--- src/rtl/sys_defs.sv ---
// Shared reservation-station definitions: entry index type, issue-arbiter FSM states
// and the default starvation threshold.
`ifndef RS_SZ
`define RS_SZ 5
`endif

package sys_defs;

    localparam int unsigned RS_SZ          = `RS_SZ;
    localparam int unsigned RS_IDX_W       = (RS_SZ > 1) ? $clog2(RS_SZ) : 1;
    localparam int unsigned RS_ARB_AGE_MAX = 7;

    typedef logic [RS_IDX_W-1:0] RS_IDX;

    typedef enum logic {
        RS_ARB_IDLE,
        RS_ARB_OFFER
    } RS_ARB_STATE;

endpackage

--- src/rtl/rr_picker.sv ---
// Combinational circular priority picker: first set bit of req at or above start,
// wrapping modulo N.
module rr_picker #(
    parameter  int unsigned N  = 5,
    localparam int unsigned IW = (N > 1) ? $clog2(N) : 1
) (
    input  logic [N-1:0]  req,
    input  logic [IW-1:0] start,
    output logic          found,
    output logic [IW-1:0] idx
);

    always_comb begin
        int unsigned j;
        found = 1'b0;
        idx   = '0;
        j     = 0;
        for (int unsigned off = 0; off < N; off++) begin
            j = (32'(start) + off) % N;
            if (!found && req[j]) begin
                found = 1'b1;
                idx   = IW'(j);
            end
        end
    end

endmodule

--- src/rtl/rs_issue_arbiter.sv ---
// Round-robin issue select for the reservation station with a registered, stall-stable grant.
// Optional starvation override by per-entry age counters when RS_ARB_AGE_EN is defined.
`ifndef RS_SZ
`define RS_SZ 5
`endif

module rs_issue_arbiter
    import sys_defs::*;
#(
    parameter  int unsigned N_ENTRIES = `RS_SZ,
    parameter  int unsigned AGE_MAX   = RS_ARB_AGE_MAX,
    localparam int unsigned IW        = (N_ENTRIES > 1) ? $clog2(N_ENTRIES) : 1
) (
    input  logic                 clock,
    input  logic                 reset,
    input  logic                 interrupt,
    input  logic                 is_stall,
    input  logic [N_ENTRIES-1:0] req,
    output logic                 grant_en,
    output logic [IW-1:0]        grant_idx,
    output logic                 issue_fire,
    output logic                 starved
);

    RS_ARB_STATE          state_q;
    logic [IW-1:0]        grant_idx_q;
    logic [IW-1:0]        rr_ptr_q;
    logic                 starved_q;

    logic                 cur_req;
    logic                 fire;
    logic [N_ENTRIES-1:0] fire_mask;
    logic [N_ENTRIES-1:0] masked_req;
    logic [IW-1:0]        next_ptr;
    logic [IW-1:0]        rr_start;
    logic                 rr_found;
    logic [IW-1:0]        rr_idx;
    logic                 pick_found;
    logic [IW-1:0]        pick_idx;
    logic                 pick_starved;

    assign grant_en   = (state_q == RS_ARB_OFFER);
    assign grant_idx  = grant_idx_q;
    assign starved    = starved_q;
    assign cur_req    = req[grant_idx_q];
    assign fire       = grant_en & ~is_stall & cur_req & ~interrupt & ~reset;
    assign issue_fire = fire;

    // Clearing the fired entry keeps it from being re-picked before the RS issued bit lands.
    always_comb begin
        fire_mask = '0;
        for (int unsigned i = 0; i < N_ENTRIES; i++) begin
            fire_mask[i] = fire && (grant_idx_q == IW'(i));
        end
    end

    assign masked_req = req & ~fire_mask;
    assign next_ptr   = (grant_idx_q == IW'(N_ENTRIES - 1)) ? '0 : grant_idx_q + IW'(1);
    assign rr_start   = fire ? next_ptr : rr_ptr_q;

    rr_picker #(.N(N_ENTRIES)) u_rr_pick (
        .req   (masked_req),
        .start (rr_start),
        .found (rr_found),
        .idx   (rr_idx)
    );

`ifdef RS_ARB_AGE_EN
    localparam int unsigned AW = (AGE_MAX > 0) ? $clog2(AGE_MAX + 1) : 1;

    logic [AW-1:0]        age_q [N_ENTRIES];
    logic [N_ENTRIES-1:0] aged;
    logic                 age_found;
    logic [IW-1:0]        age_idx;

    always_comb begin
        aged = '0;
        for (int unsigned i = 0; i < N_ENTRIES; i++) begin
            aged[i] = masked_req[i] && (age_q[i] == AW'(AGE_MAX));
        end
    end

    rr_picker #(.N(N_ENTRIES)) u_age_pick (
        .req   (aged),
        .start ('0),
        .found (age_found),
        .idx   (age_idx)
    );

    // Ages count cycles spent requesting without firing, saturating at the threshold.
    always_ff @(posedge clock) begin
        for (int unsigned i = 0; i < N_ENTRIES; i++) begin
            if (reset || interrupt || !req[i] || fire_mask[i]) begin
                age_q[i] <= '0;
            end else if (age_q[i] != AW'(AGE_MAX)) begin
                age_q[i] <= age_q[i] + AW'(1);
            end
        end
    end

    assign pick_found   = rr_found | age_found;
    assign pick_idx     = age_found ? age_idx : rr_idx;
    assign pick_starved = age_found;
`else
    assign pick_found   = rr_found;
    assign pick_idx     = rr_idx;
    assign pick_starved = 1'b0;
`endif

    // Grant FSM: hold under stall, re-pick on fire or on removal of the offered entry.
    always_ff @(posedge clock) begin
        if (reset) begin
            state_q     <= RS_ARB_IDLE;
            grant_idx_q <= '0;
            rr_ptr_q    <= '0;
            starved_q   <= 1'b0;
        end else if (interrupt) begin
            state_q     <= RS_ARB_IDLE;
            rr_ptr_q    <= '0;
            starved_q   <= 1'b0;
        end else begin
            case (state_q)
                RS_ARB_IDLE: begin
                    if (pick_found) begin
                        state_q     <= RS_ARB_OFFER;
                        grant_idx_q <= pick_idx;
                        starved_q   <= pick_starved;
                    end
                end
                RS_ARB_OFFER: begin
                    if (fire) begin
                        rr_ptr_q <= next_ptr;
                    end
                    if (fire || !cur_req) begin
                        if (pick_found) begin
                            grant_idx_q <= pick_idx;
                            starved_q   <= pick_starved;
                        end else begin
                            state_q     <= RS_ARB_IDLE;
                            starved_q   <= 1'b0;
                        end
                    end
                end
                default: begin
                    state_q <= RS_ARB_IDLE;
                end
            endcase
        end
    end

endmodule

--- config.mk ---
export PLATFORM = asap7
export DESIGN_NAME = rs_issue_arbiter
export DESIGN_NICKNAME = d
export VERILOG_FILES = /design/src/rtl/sys_defs.sv /design/src/rtl/rr_picker.sv /design/src/rtl/rs_issue_arbiter.sv
export SDC_FILE = /design/constraint.sdc
export NUM_CORES = 1
export LEC_CHECK = 0
export ABC_AREA = 0
export BUFFER_PORTS_ARGS = -buffer_cell BUFx2_ASAP7_75t_R
export CAP_MARGIN = 10
export CELL_PAD_IN_SITES_DETAIL_PLACEMENT = 1
export CELL_PAD_IN_SITES_GLOBAL_PLACEMENT = 2
export CORE_UTILIZATION = 40
export CORNER = TC
export CTS_BUF_LIST = BUFx4_ASAP7_75t_R BUFx8_ASAP7_75t_R BUFx16f_ASAP7_75t_R
export CTS_CLUSTER_DIAMETER = 25
export DETAILED_ROUTE_END_ITERATION = 10
export HOLD_SLACK_MARGIN = 2.0
export PLACE_DENSITY_LB_ADDON = 0.08
export SLEW_MARGIN = 20
export SYNTH_ARGS = -nofsm -noshare
export SYNTH_HDL_FRONTEND = slang
export SYNTH_SLANG_ARGS = --single-unit
--- constraint.sdc ---
# times in ps, capacitances in fF
create_clock -name clock -period 1305 [get_ports clock]
set_input_delay 65.25 -clock clock [delete_from_list [all_inputs] [get_ports clock]]
set_output_delay 65.25 -clock clock [all_outputs]
set_load 2 [all_outputs]
==> summary.txt, run 1 <==
Cells and area
  • Share of layout cells above drive strength 1: 45.51%
  • Area of the multi-input gates: 15.76 um2
  • Filler Cells Inserted: 328
  • Area added between synthesis and finish: 7.856%
  • Net count of the finished layout: 188
  • Ant diodes: 0
  • Area occupied by registers: 2.041 um2

Power and ir drop
  • Worst ir drop on vdd: between 0.0002 and 0.0003 V
  • Share of power burned in the clock network: 29.3%
  • Fraction of power consumed by sequential logic: 28.1%
  • Sw frac: 35.34%
  • Cell area power density: 1295 nW/um2
  • Share of power burned in combinational logic: between 40% and 50%
  • Switching power summed over all nets: between 0.000009 and 0.00001 W
  • Int Power: 0.00001759 W
  • Reported leakage power: 19.11 nW

Worst hold path
  • Start point of the worst min-delay path: interrupt
  • Type of the worst min-delay path: in -> reg

Detailed routing
  • DRC violations left: 0
  • Antenna Violating Nets Remaining: 0
  • Number of vias per cell: 7.404
  • WL M4: around 24 um
  • Total number of vias: 1,688
  • Count of TritonRoute iterations in the first routing pass: 3
  • M3 wire length: 235 um
  • Post-detailed-route wirelength per cell: roughly 2.0 um
  • Number of DRC violations after detailed-routing iteration 0: 29
  • Routed M2 length: 192 um
  • Total Wirelength: 461 um

STA
  • Unrepaired setup endpoints after global routing: false
  • Setup-failing EPs final: 0
  • Smallest hold slack: ~39 ps
  • Final critical-path share of the clock period: 43.78%
  • Final-report hold violation count: 0
  • Number of pins with negative max-slew slack in the final report: 0
  • Worst-case clock skew: 1.187 ps
  • Post-layout minimum cycle time: 571.3 ps
  • Fmax: 1750 MHz
  • Setup slack after layout: approximately 730 ps
  • Final sum of negative setup slack: 0 ps
  • Transition time at the pin with the least slew margin: 124.6 ps
  • Max-slew headroom: 61.07%

Yosys
  • Share of flip-flops with an asynchronous set or reset: 0%
  • Net count after synthesis: 182
  • Sequential-to-total area share from yosys stat: a little over a tenth
  • Number of distinct library cells after synthesis: 37
  • Commonest cells in the synthesized netlist: 15 x OA21x2, 14 x AND2x2, 14 x AO21x1
  • Area share of the leading cell type in the synthesized netlist: a little over a tenth
  • Avg Inst Size Synth: ~0.11 um2
  • Post-Synthesis Cell Area: 19.49 um2
  • Synth area leaders: DFFHQNx1 10%, OA21x2 7.9%, AND2x2 6.3%
  • Primary FF master, synth: DFFHQNx1
  • Largest area contributor in the synthesized netlist: DFFHQNx1
  • Post-synthesis sequential element count: 7
  • Cell with the most instances after synthesis: OA21x2
  • Yosys Warn Count: 1
  • Mapped Cells: between 150 and 200

Global route
  • Congestion Overflow GR: 0
  • Maximum number of pins on one net before global-route repair: 19
  • Vias in the first global route: 1,646
  • First-pass GRT wire length: 757 um
  • GRT Util Overall: under 10%

Worst setup path
  • Type of origin of the critical path: register
  • Critical path peak fanout: 17
  • Type of the worst setup path: reg -> reg
  • Data arrival at the endpoint of the critical path: 605 ps
  • Startpoint of the worst setup timing path: grant_idx[1]$_SDFFE_PP0P_
  • Crit path capture type: register
  • Critical path data required time: about 1300 ps
  • Worst reg2reg path startpoint: grant_idx[1]$_SDFFE_PP0P_

Clock network
  • Number of H-tree branching levels: 1
  • Hold buffers post-CTS: 0
  • TritonCTS clock tree: built
  • Gates resized, CTS repair: 0
  • Clock-pin slew on the worst setup and hold paths: 13 ps
  • Setup fix buffers added after clock tree synthesis: 0
  • Clk Tree Root Cell: BUFx4
  • Worst-skew pair later-pin latency: 46 ps
  • CTS max path bufs: 2
  • Number of buffers created by CTS: 3
  • Sink count of the clock tree: 7

Run status
  • Result of the run: complete, no violations

Floorplan
  • Number of placement rows: 25
  • Initial Utilization: 41.78%
  • Die boundary width: between 8 and 9 um
  • Num ports: 15
  • Die area: just over 80 um2
  • Floorplan die height: 8.980 um
  • Total core area: 46.66 um2

Place
  • Pre-CTS worst setup slack: 735.4 ps
  • Placer congestion estimate: 0.5230
  • DPL Wire Length: roughly 370 um
  • Port Buffer Count: 13

Job
  • Number of maximum-capacitance violations: 0
[through the flow]
stage / utilization [%] / total power [W] / instance area, um2 / cells
after detailed placement: 44.19 / 0.00001939 / 20.62 / 224
after floorplan: - / 0.00001860 / 19.49 / 173
final: 45.06 / 0.00002724 / 21.02 / 228
after global placement: 44.19 / 0.00001924 / 20.62 / 224
after CTS: 45.06 / 0.00002729 / 21.02 / 228
after global routing: 45.06 / 0.00002818 / 21.02 / 228
[cells in the final DEF, fill, tap and decap left out]
master    count
OA22x2        2
OA31x2        2
OA211x2       8
MAJx2         2
AND4x2        1
INVx2         2
AO221x1       4
AND3x1        8
OAI22x1       2
DFFHQNx1      7
TIELOx1       1
AND2x4        4
AND4x1        9
OR3x2         1
AND2x2       14
AO22x2        1
INVx1         4
AO22x1        1
OA21x2       15
OAI21x1       5
AOI22x1       2
INVx3         1
NOR3x1        1
AOI21x1       5
NAND2x1       8
AO21x1       14
OR4x1         6
OR2x2         9
BUFx2        13
BUFx4         4
AOI211x1      4
NOR2x1        4
AOI221x1      1
OR3x1        10
AO32x1        1
XNOR2x2       2
[flip-flops by register name, indices dropped and copies added (netlist names)]
signal     count
grant_idx      3
rr_ptr_q       3
grant_en       1
[worst max-delay path: stages (launching register included)]
cell and delay, ps:
DFFHQNx1 82, AND2x2 39, AO21x1 26, AO22x2 43
OAI21x1 27, NAND2x1 51, OR3x2 61, OA211x2 46
AOI21x1 25, AND4x2 54, AO221x1 54, AOI211x1 22
AOI221x1 19
[path summary, 6_finish.rpt]
| kind | to | slack, ps | cells after the start |
|---|---|---|---|
| min reg2reg | grant_idx[0]$_SDFFE_PP0P_ | 94 | 2 |
| max | grant_idx[2]$_SDFFE_PP0P_ | 734 | 12 |
| max reg2reg | grant_idx[2]$_SDFFE_PP0P_ | 734 | 12 |
| min | grant_en$_SDFF_PP0_ | 39 | 2 |
[layer usage]
layer  track usage, %  part of all wire (%)  vias to the layer above
M3              16.06                    51                       64
M6                  0                     0                        0
M1                  -                     -                      662
M7                  0                     0                        -
M2              16.21                    42                      952
M4              1.574                   5.2                       10
M5              1.813                   2.0                        0
[kinds of logic after synthesis]
family | synth area share, %
flops | 10.47
buf+inv | 8.452
simple gates | 36.57
xor+xnor | 1.645
other cells | 0.2244
fa+ha+maj | 1.346
compound gates | 41.29
[power by group through the flow]
stage / Sequential [W] / Combinational (W) / Clock [W]
after floorplan: 0.00000730 / 0.0000113 / 0
final: 0.00000765 / 0.0000116 / 0.00000799
after detailed placement: 0.00000782 / 0.0000116 / 0
after CTS: 0.00000764 / 0.0000116 / 0.00000806
after global placement: 0.00000780 / 0.0000114 / 0
after global routing: 0.00000769 / 0.0000121 / 0.00000837
[layout make-up]
class                      instances  area share, %
timing repair buffer              13          4.508
tap                               50          6.935
inverter                           7          1.734
sequential                         7          9.709
tie                                1         0.2080
clock buffer                       4          1.942
multi-input combinational        146          74.97
Note: power is estimated with default switching activity, not from simulation.
==> run 2: changes to the inputs <==
--- a/config.mk
+++ b/config.mk
@@ -10,7 +10,7 @@
 export CAP_MARGIN = 10
 export CELL_PAD_IN_SITES_DETAIL_PLACEMENT = 1
 export CELL_PAD_IN_SITES_GLOBAL_PLACEMENT = 2
-export CORE_UTILIZATION = 40
+export CORE_UTILIZATION = 34
 export CORNER = TC
 export CTS_BUF_LIST = BUFx4_ASAP7_75t_R BUFx8_ASAP7_75t_R BUFx16f_ASAP7_75t_R
 export CTS_CLUSTER_DIAMETER = 25
==> constraint.sdc (replaced) <==
# times in ps, capacitances in fF
create_clock -name clock -period 491 [get_ports clock]
set_input_delay 24.55 -clock clock [delete_from_list [all_inputs] [get_ports clock]]
set_output_delay 24.55 -clock clock [all_outputs]
set_load 2 [all_outputs]
==> run 2 against run 1 <==
Effect of this change: worst hold slack lost 23 ps; first-iteration DRC count grew 6.9%; sequential share of layout area shrank 1.5 points; critical endpoint is now grant_idx[0]$_SDFFE_PP0P_.
==> summary.txt, run 2 (synthesized netlist as in run 1, its figures left out) <==
Run status
  • Result of the run: complete, no violations

Job
  • Number of maximum-capacitance violations: 0

Cells and area
  • Leading cell types in the layout, fill and taps excluded: 33 x BUFx3, 16 x BUFx2, 15 x OA21x2
  • Ant diodes: 0
  • Most frequent standard cell in the layout excluding fill and tap cells: BUFx3
  • Share of layout cells above drive strength 1: 57.08%
  • Area added between synthesis and finish: 28.80%
  • Filler Cells Inserted: 401
  • Non-Filler Cell Area, Final: 25.11 um2
  • Net count of the finished layout: 229

STA
  • Number of pins with negative max-slew slack in the final report: 0
  • Max-slew headroom: 75.76%
  • Final-report hold violation count: 0
  • Final critical-path share of the clock period: around 97%
  • Fmax: 2089 MHz
  • Smallest hold slack: 16.17 ps
  • Setup-failing EPs final: 0
  • Transition time at the pin with the least slew margin: slightly below 80 ps
  • Worst-case clock skew: 1.173 ps
  • Post-layout minimum cycle time: 478.7 ps

Floorplan
  • Number of placement rows: 27
  • Initial Utilization: 35.62%
  • Floorplan die height: 9.571 um
  • Total core area: 54.72 um2
  • Num ports: 15
  • Die boundary width: 9.571 um
  • Die area: 91.60 um2

Place
  • DPL Wire Length: 443.5 um
  • Port Buffer Count: 13
  • Cell area reported after detailed placement: around 24 um2
  • Placer congestion estimate: 0.5529

Clock network
  • Worst-skew pair later-pin latency: 47 ps
  • TritonCTS clock tree: built
  • CTS max path bufs: 2
  • Clk Tree Root Cell: BUFx4
  • Sink count of the clock tree: 7
  • Number of H-tree branching levels: 1
  • Clock-pin slew on the worst setup and hold paths: 13 ps
  • Number of buffers created by CTS: 3

Worst setup path
  • Type of the worst setup path: reg -> reg
  • Critical path data required time: 527 ps
  • Critical path's slowest cell: DFFHQNx2
  • Type of origin of the critical path: register
  • Data arrival at the endpoint of the critical path: 515 ps
  • Critical path peak fanout: 7
  • Maximum cell stage delay along the critical path: 76 ps
  • Worst-case register-to-register setup slack: 12 ps
  • Crit path capture type: register
  • Cell chain of the critical path: INVx2, AND2x2, AO22x2, OA31x2, AOI211x1, BUFx3, OR2x2, AND2x2, AOI22x1, AND4x2, BUFx6f, AND4x1, OR4x1, OA21x2
  • Dominant cell type by count on the critical path: AND2x2

Detailed routing
  • Total number of vias: 1,883
  • Number of DRC violations after detailed-routing iteration 0: 31
  • Count of TritonRoute iterations in the first routing pass: 3
  • Total Wirelength: 545 um
  • Post-detailed-route wirelength per cell: about 2 um
  • Antenna Violating Nets Remaining: 0
  • DRC violations left: 0
  • Number of vias per cell: a little under 7

Power and ir drop
  • Worst ir drop on vdd: 0.0006551 V
  • Cell area power density: 3280 nW/um2
  • Reported leakage power: around 26 nW
  • Total power consumption of the routed design: 0.00008236 W

Global route
  • First-pass GRT wire length: 856 um
  • GRT Util Overall: between 7 and 8%
  • Vias in the first global route: between 1,500 and 2,000
  • Maximum number of pins on one net before global-route repair: 13
  • Congestion Overflow GR: 0

Worst hold path
  • Type of the worst min-delay path: in -> reg
run 2: metal layers:
metal	global-route usage (%)	part of all wire [%]	routed length, um	vias up
M3	15.94	52	283	73
M6	0	0	0	0
M1	-	-	-	747
M7	0	0	0	-
M2	16.51	39	215	1045
M5	1.583	3.3	18	0
M4	1.378	5.0	27	18
run 2: path summary, 6_finish.rpt:
check	endpoint	start	cells after the start
max	grant_idx[0]$_SDFFE_PP0P_	grant_idx[0]$_SDFFE_PP0P_	14
min	grant_idx[1]$_SDFFE_PP0P_	reset	3
max reg2reg	grant_idx[0]$_SDFFE_PP0P_	grant_idx[0]$_SDFFE_PP0P_	14
min reg2reg	grant_idx[1]$_SDFFE_PP0P_	grant_idx[1]$_SDFFE_PP0P_	3
run 2: cell type report:
cell class | instances | area (um2) | share of cell area [%]
multi-input combinational | 147 | 16.02 | 63.82
timing repair buffer | 53 | 4.636 | 18.47
sequential | 7 | 2.056 | 8.188
tap | 54 | 1.575 | 6.272
clock buffer | 4 | 0.4082 | 1.626
inverter | 7 | 0.3645 | 1.452
tie | 1 | 0.04374 | 0.1742
run 2: through the flow:
stage | util, % | worst slack, ps | instances | setup TNS, ps
after global routing | 45.88 | -0.1121 | 273 | -0.1121
after floorplan | - | 1.758 | 173 | 0
after detailed placement | 44.07 | -2.828 | 264 | -2.828
after global placement | 44.07 | 2.465 | 264 | 0
after CTS | 45.24 | 0.3194 | 271 | 0
final | 45.88 | 12.31 | 273 | 0
run 2: what timing repair did:
action                     4_1_cts  5_1_grt
pin swaps                        0        2
resized for setup                1        3
hold buffers                     3        0
setup buffers                    0        1
cloned                           0        1
hold endpoints to repair         2        0
setup endpoints to repair        1        3
run 2: report_power, final:
part	internal, W	switching [W]
Clock	0.0000145	0.00000705
Sequential	0.0000182	0.00000142
Combinational	0.0000211	0.0000200
run 2: worst max-delay path: cells and delay by family (launching register included):
kind	cells	cell delay (ps)
AND/OR/NAND/NOR	6	169
AO/OA/AOI/OAI	5	146
flip-flops	1	76
buffers and inverters	3	71
==> run 3: changes to the inputs <==
--- a/config.mk
+++ b/config.mk
@@ -16,8 +16,11 @@
 export CTS_CLUSTER_DIAMETER = 25
 export DETAILED_ROUTE_END_ITERATION = 10
 export HOLD_SLACK_MARGIN = 2.0
-export PLACE_DENSITY_LB_ADDON = 0.08
+export PLACE_DENSITY_LB_ADDON = 0.3
+export SKIP_CTS_REPAIR_TIMING = 1
 export SLEW_MARGIN = 20
 export SYNTH_ARGS = -nofsm -noshare
 export SYNTH_HDL_FRONTEND = slang
+export SYNTH_HIERARCHICAL = 1
+export SYNTH_MINIMUM_KEEP_SIZE = 0
 export SYNTH_SLANG_ARGS = --single-unit
==> run 3 against run 2 <==
Effect of this change: the run now ends with negative setup slack unresolved; critical path depth increased by 4; wire length increased by 3.1%; die area increased by 9.1%; non-clock buffer count increased by 11; clock skew increased by 0.77 ps; synthesized cell count increased by 11%; sequential cell count unchanged; critical endpoint is now grant_idx[2]$_SDFFE_PP0P_; largest power group unchanged.
==> summary.txt, run 3 <==
Clock network
  • TritonCTS clock tree: built
  • Clk Tree Root Cell: BUFx4
  • Worst-skew pair later-pin latency: 47 ps
  • Number of buffers created by CTS: 3
  • CTS max path bufs: 2
  • Clock-pin slew on the worst setup and hold paths: 14 ps
  • Sink count of the clock tree: 7
  • Number of H-tree branching levels: 1

Detailed routing
  • WL M4: 35 um
  • Post-detailed-route wirelength per cell: around 1.8 um
  • Number of DRC violations after detailed-routing iteration 0: 34
  • Total number of vias: 2,026
  • Count of TritonRoute iterations in the first routing pass: 2
  • Number of vias per cell: 6.643
  • DRC violations left: 0
  • M3 wire length: 302 um
  • Total Wirelength: ~560 um
  • Antenna Violating Nets Remaining: 0
  • Routed M2 length: 215 um

Cells and area
  • Net count of the finished layout: 257
  • Share of layout cells above drive strength 1: 56.68%
  • Non-Filler Cell Area, Final: 28.36 um2
  • Non-filler cells in the finished layout: 305
  • Filler Cells Inserted: 438
  • Most frequent standard cell in the layout excluding fill and tap cells: BUFx3
  • Leading cell types in the layout, fill and taps excluded: 42 x BUFx3, 14 x INVx1, 14 x BUFx2
  • Area added between synthesis and finish: 30.45%
  • Ant diodes: 0

Global route
  • GRT Util Overall: approximately 6.9%
  • Vias in the first global route: ~1,900
  • Congestion Overflow GR: 0
  • Maximum number of pins on one net before global-route repair: 13
  • First-pass GRT wire length: 898 um

Worst setup path
  • Cell chain of the critical path: BUFx6f, AND2x4, AO21x1, AOI22x1, AOI21x1, OA21x2, BUFx6f, BUFx4f, OR3x1, AND2x4, OA22x2, NOR2x1, NAND2x2, INVx2, AO211x2, NAND2x1, AO21x1, OA211x2
  • Crit path capture type: register
  • Data arrival at the endpoint of the critical path: 537 ps
  • Critical path data required time: ~530 ps
  • Worst path buffer plus inverter count: 4
  • Crit path max-delay family: compound AO/OA/AOI/OAI gates
  • Type of the worst setup path: reg -> reg
  • Critical path peak fanout: 9
  • Type of origin of the critical path: register
  • Maximum cell stage delay along the critical path: 52 ps
  • Critical path's slowest cell: DFFHQNx1

Floorplan
  • Num ports: 15
  • Die boundary width: 9.996 um
  • Floorplan die height: 9.996 um
  • Number of placement rows: 29
  • Die area: 99.92 um2
  • Initial Utilization: a little over a third
  • Total core area: 62.15 um2

Power and ir drop
  • Reported leakage power: 30.54 nW
  • Cell area power density: 3193 nW/um2
  • Worst ir drop on vdd: 0.001064 V

Place
  • Placer congestion estimate: 0.5542
  • Cell area reported after detailed placement: 26.90 um2
  • Port Buffer Count: 13
  • Count of placed standard cells including taps: 291
  • DPL Wire Length: between 400 and 500 um

Yosys
  • Largest area contributor in the synthesized netlist: DFFHQNx1
  • Yosys Warn Count: 33
  • Area share of the leading cell type in the synthesized netlist: 9.390%
  • Post-synthesis sequential element count: 7
  • Commonest cells in the synthesized netlist: 17 x INVx1, 16 x AND2x2, 13 x NOR2x1
  • Mapped Cells: 192
  • Sequential-to-total area share from yosys stat: under 10%
  • Avg Inst Size Synth: 0.1132 um2
  • Share of flip-flops with an asynchronous set or reset: 0%
  • Cell with the most instances after synthesis: INVx1
  • Post-Synthesis Cell Area: between 20 and 25 um2
  • Primary FF master, synth: DFFHQNx1
  • Number of distinct library cells after synthesis: 41
  • Synth area leaders: DFFHQNx1 9.4%, AND2x2 6.4%, OA21x2 5.6%
  • Net count after synthesis: 201

STA
  • Setup slack after layout: -4.542 ps
  • Max-slew headroom: 78.43%
  • Setup-failing EPs final: 3
  • Number of pins with negative max-slew slack in the final report: 0
  • Worst-case clock skew: 1.946 ps
  • Transition time at the pin with the least slew margin: 69.03 ps
  • Fmax: 2018 MHz
  • Post-layout minimum cycle time: 495.5 ps
  • Final-report hold violation count: 0
  • Unrepaired setup endpoints after global routing: true
  • Final critical-path share of the clock period: 100.9%

Run status
  • Failing checks: negative setup slack
  • Result of the run: complete, but fails checks

Worst hold path
  • Type of the worst min-delay path: in -> reg

Job
  • Number of maximum-capacitance violations: 0
-- run 3: cell count changes after synthesis, sizes merged, moves of 4 or more --
cell / previous run / this run
INV: 7 / 20
NOR2: 4 / 13
AND4: 10 / 2
AO211: 0 / 5
AND3: 8 / 12
AOI22: 2 / 6
OAI21: 5 / 1
-- run 3: area by class of cell --
class / instances / area, um2 / area share (%)
Timing Repair Buffer: 64 / 5.832 / 20.57
Clock buffer: 3 / 0.3062 / 1.080
Multi-Input combinational cell: 151 / 17.38 / 61.29
Tie cell: 1 / 0.04374 / 0.1542
Inverter: 20 / 1.006 / 3.548
Clock inverter: 1 / 0.05832 / 0.2057
Sequential cell: 7 / 2.041 / 7.198
Tap cell: 58 / 1.691 / 5.964
-- run 3: per-stage QoR --
stage	setup WS, ps	setup TNS (ps)	hold slack [ps]	total power, W	util, %
finish	-4.542	-10.69	19.53	0.00009055	45.63
CTS	-16.37	-48.16	17.19	0.00008670	43.87
floorplan	-18.70	-55.35	40.98	0.00005538	-
global route	-17.79	-49.77	19.29	0.00009336	45.63
global placement	-11.79	-27.29	67.88	0.00006764	43.28
detailed placement	-13.79	-38.33	68.13	0.00006846	43.28
-- run 3: path summary, 6_finish.rpt --
path                              from                         to  slack, ps  cells past startpoint
max reg2reg  grant_idx[1]$_SDFFE_PP0P_  grant_idx[2]$_SDFFE_PP0P_         -5                     18
max          grant_idx[1]$_SDFFE_PP0P_  grant_idx[2]$_SDFFE_PP0P_         -5                     18
min reg2reg   rr_ptr_q[1]$_SDFFE_PP0P_   rr_ptr_q[1]$_SDFFE_PP0P_         77                      2
min                              reset   rr_ptr_q[2]$_SDFFE_PP0P_         20                      3
-- run 3: logic make-up (layout without fill, tap and decap cells) --
kind of cell / Yosys count / count (layout) / share of synthesized area, %
and+or+nand+nor: 82 / 82 / 37.09
AOI/OAI and AO/OA: 66 / 66 / 38.50
buffers and inverters: 33 / 88 / 12.74
DFF: 7 / 7 / 9.390
xor gates and xnor gates: 2 / 2 / 1.476
adders and majority gates: 1 / 1 / 0.6036
other: 1 / 1 / 0.2012
-- run 3: power breakdown --
group | internal, W | switching, W
registers | 0.0000187 | 0.00000169
clock network | 0.0000114 | 0.00000715
logic | 0.0000271 | 0.0000244
-- run 3: worst reg2reg max path, stage delays in order, from the launching register on --
cell	delay (ps)
DFFHQNx1	52
BUFx6f	25
AND2x4	23
AO21x1	26
AOI22x1	30
AOI21x1	21
OA21x2	35
BUFx6f	25
BUFx4f	26
OR3x1	36
AND2x4	25
OA22x2	28
NOR2x1	17
NAND2x2	13
INVx2	10
AO211x2	28
NAND2x1	11
AO21x1	23
OA211x2	35
-- run 3: routing by layer --
metal	track usage, %	vias up	part of all wire [%]
M1	-	801	-
M2	14.94	1132	38
M3	15.30	85	54
M4	1.356	8	6.2
M5	1.157	0	1.6
M6	0	0	0
M7	0	-	0
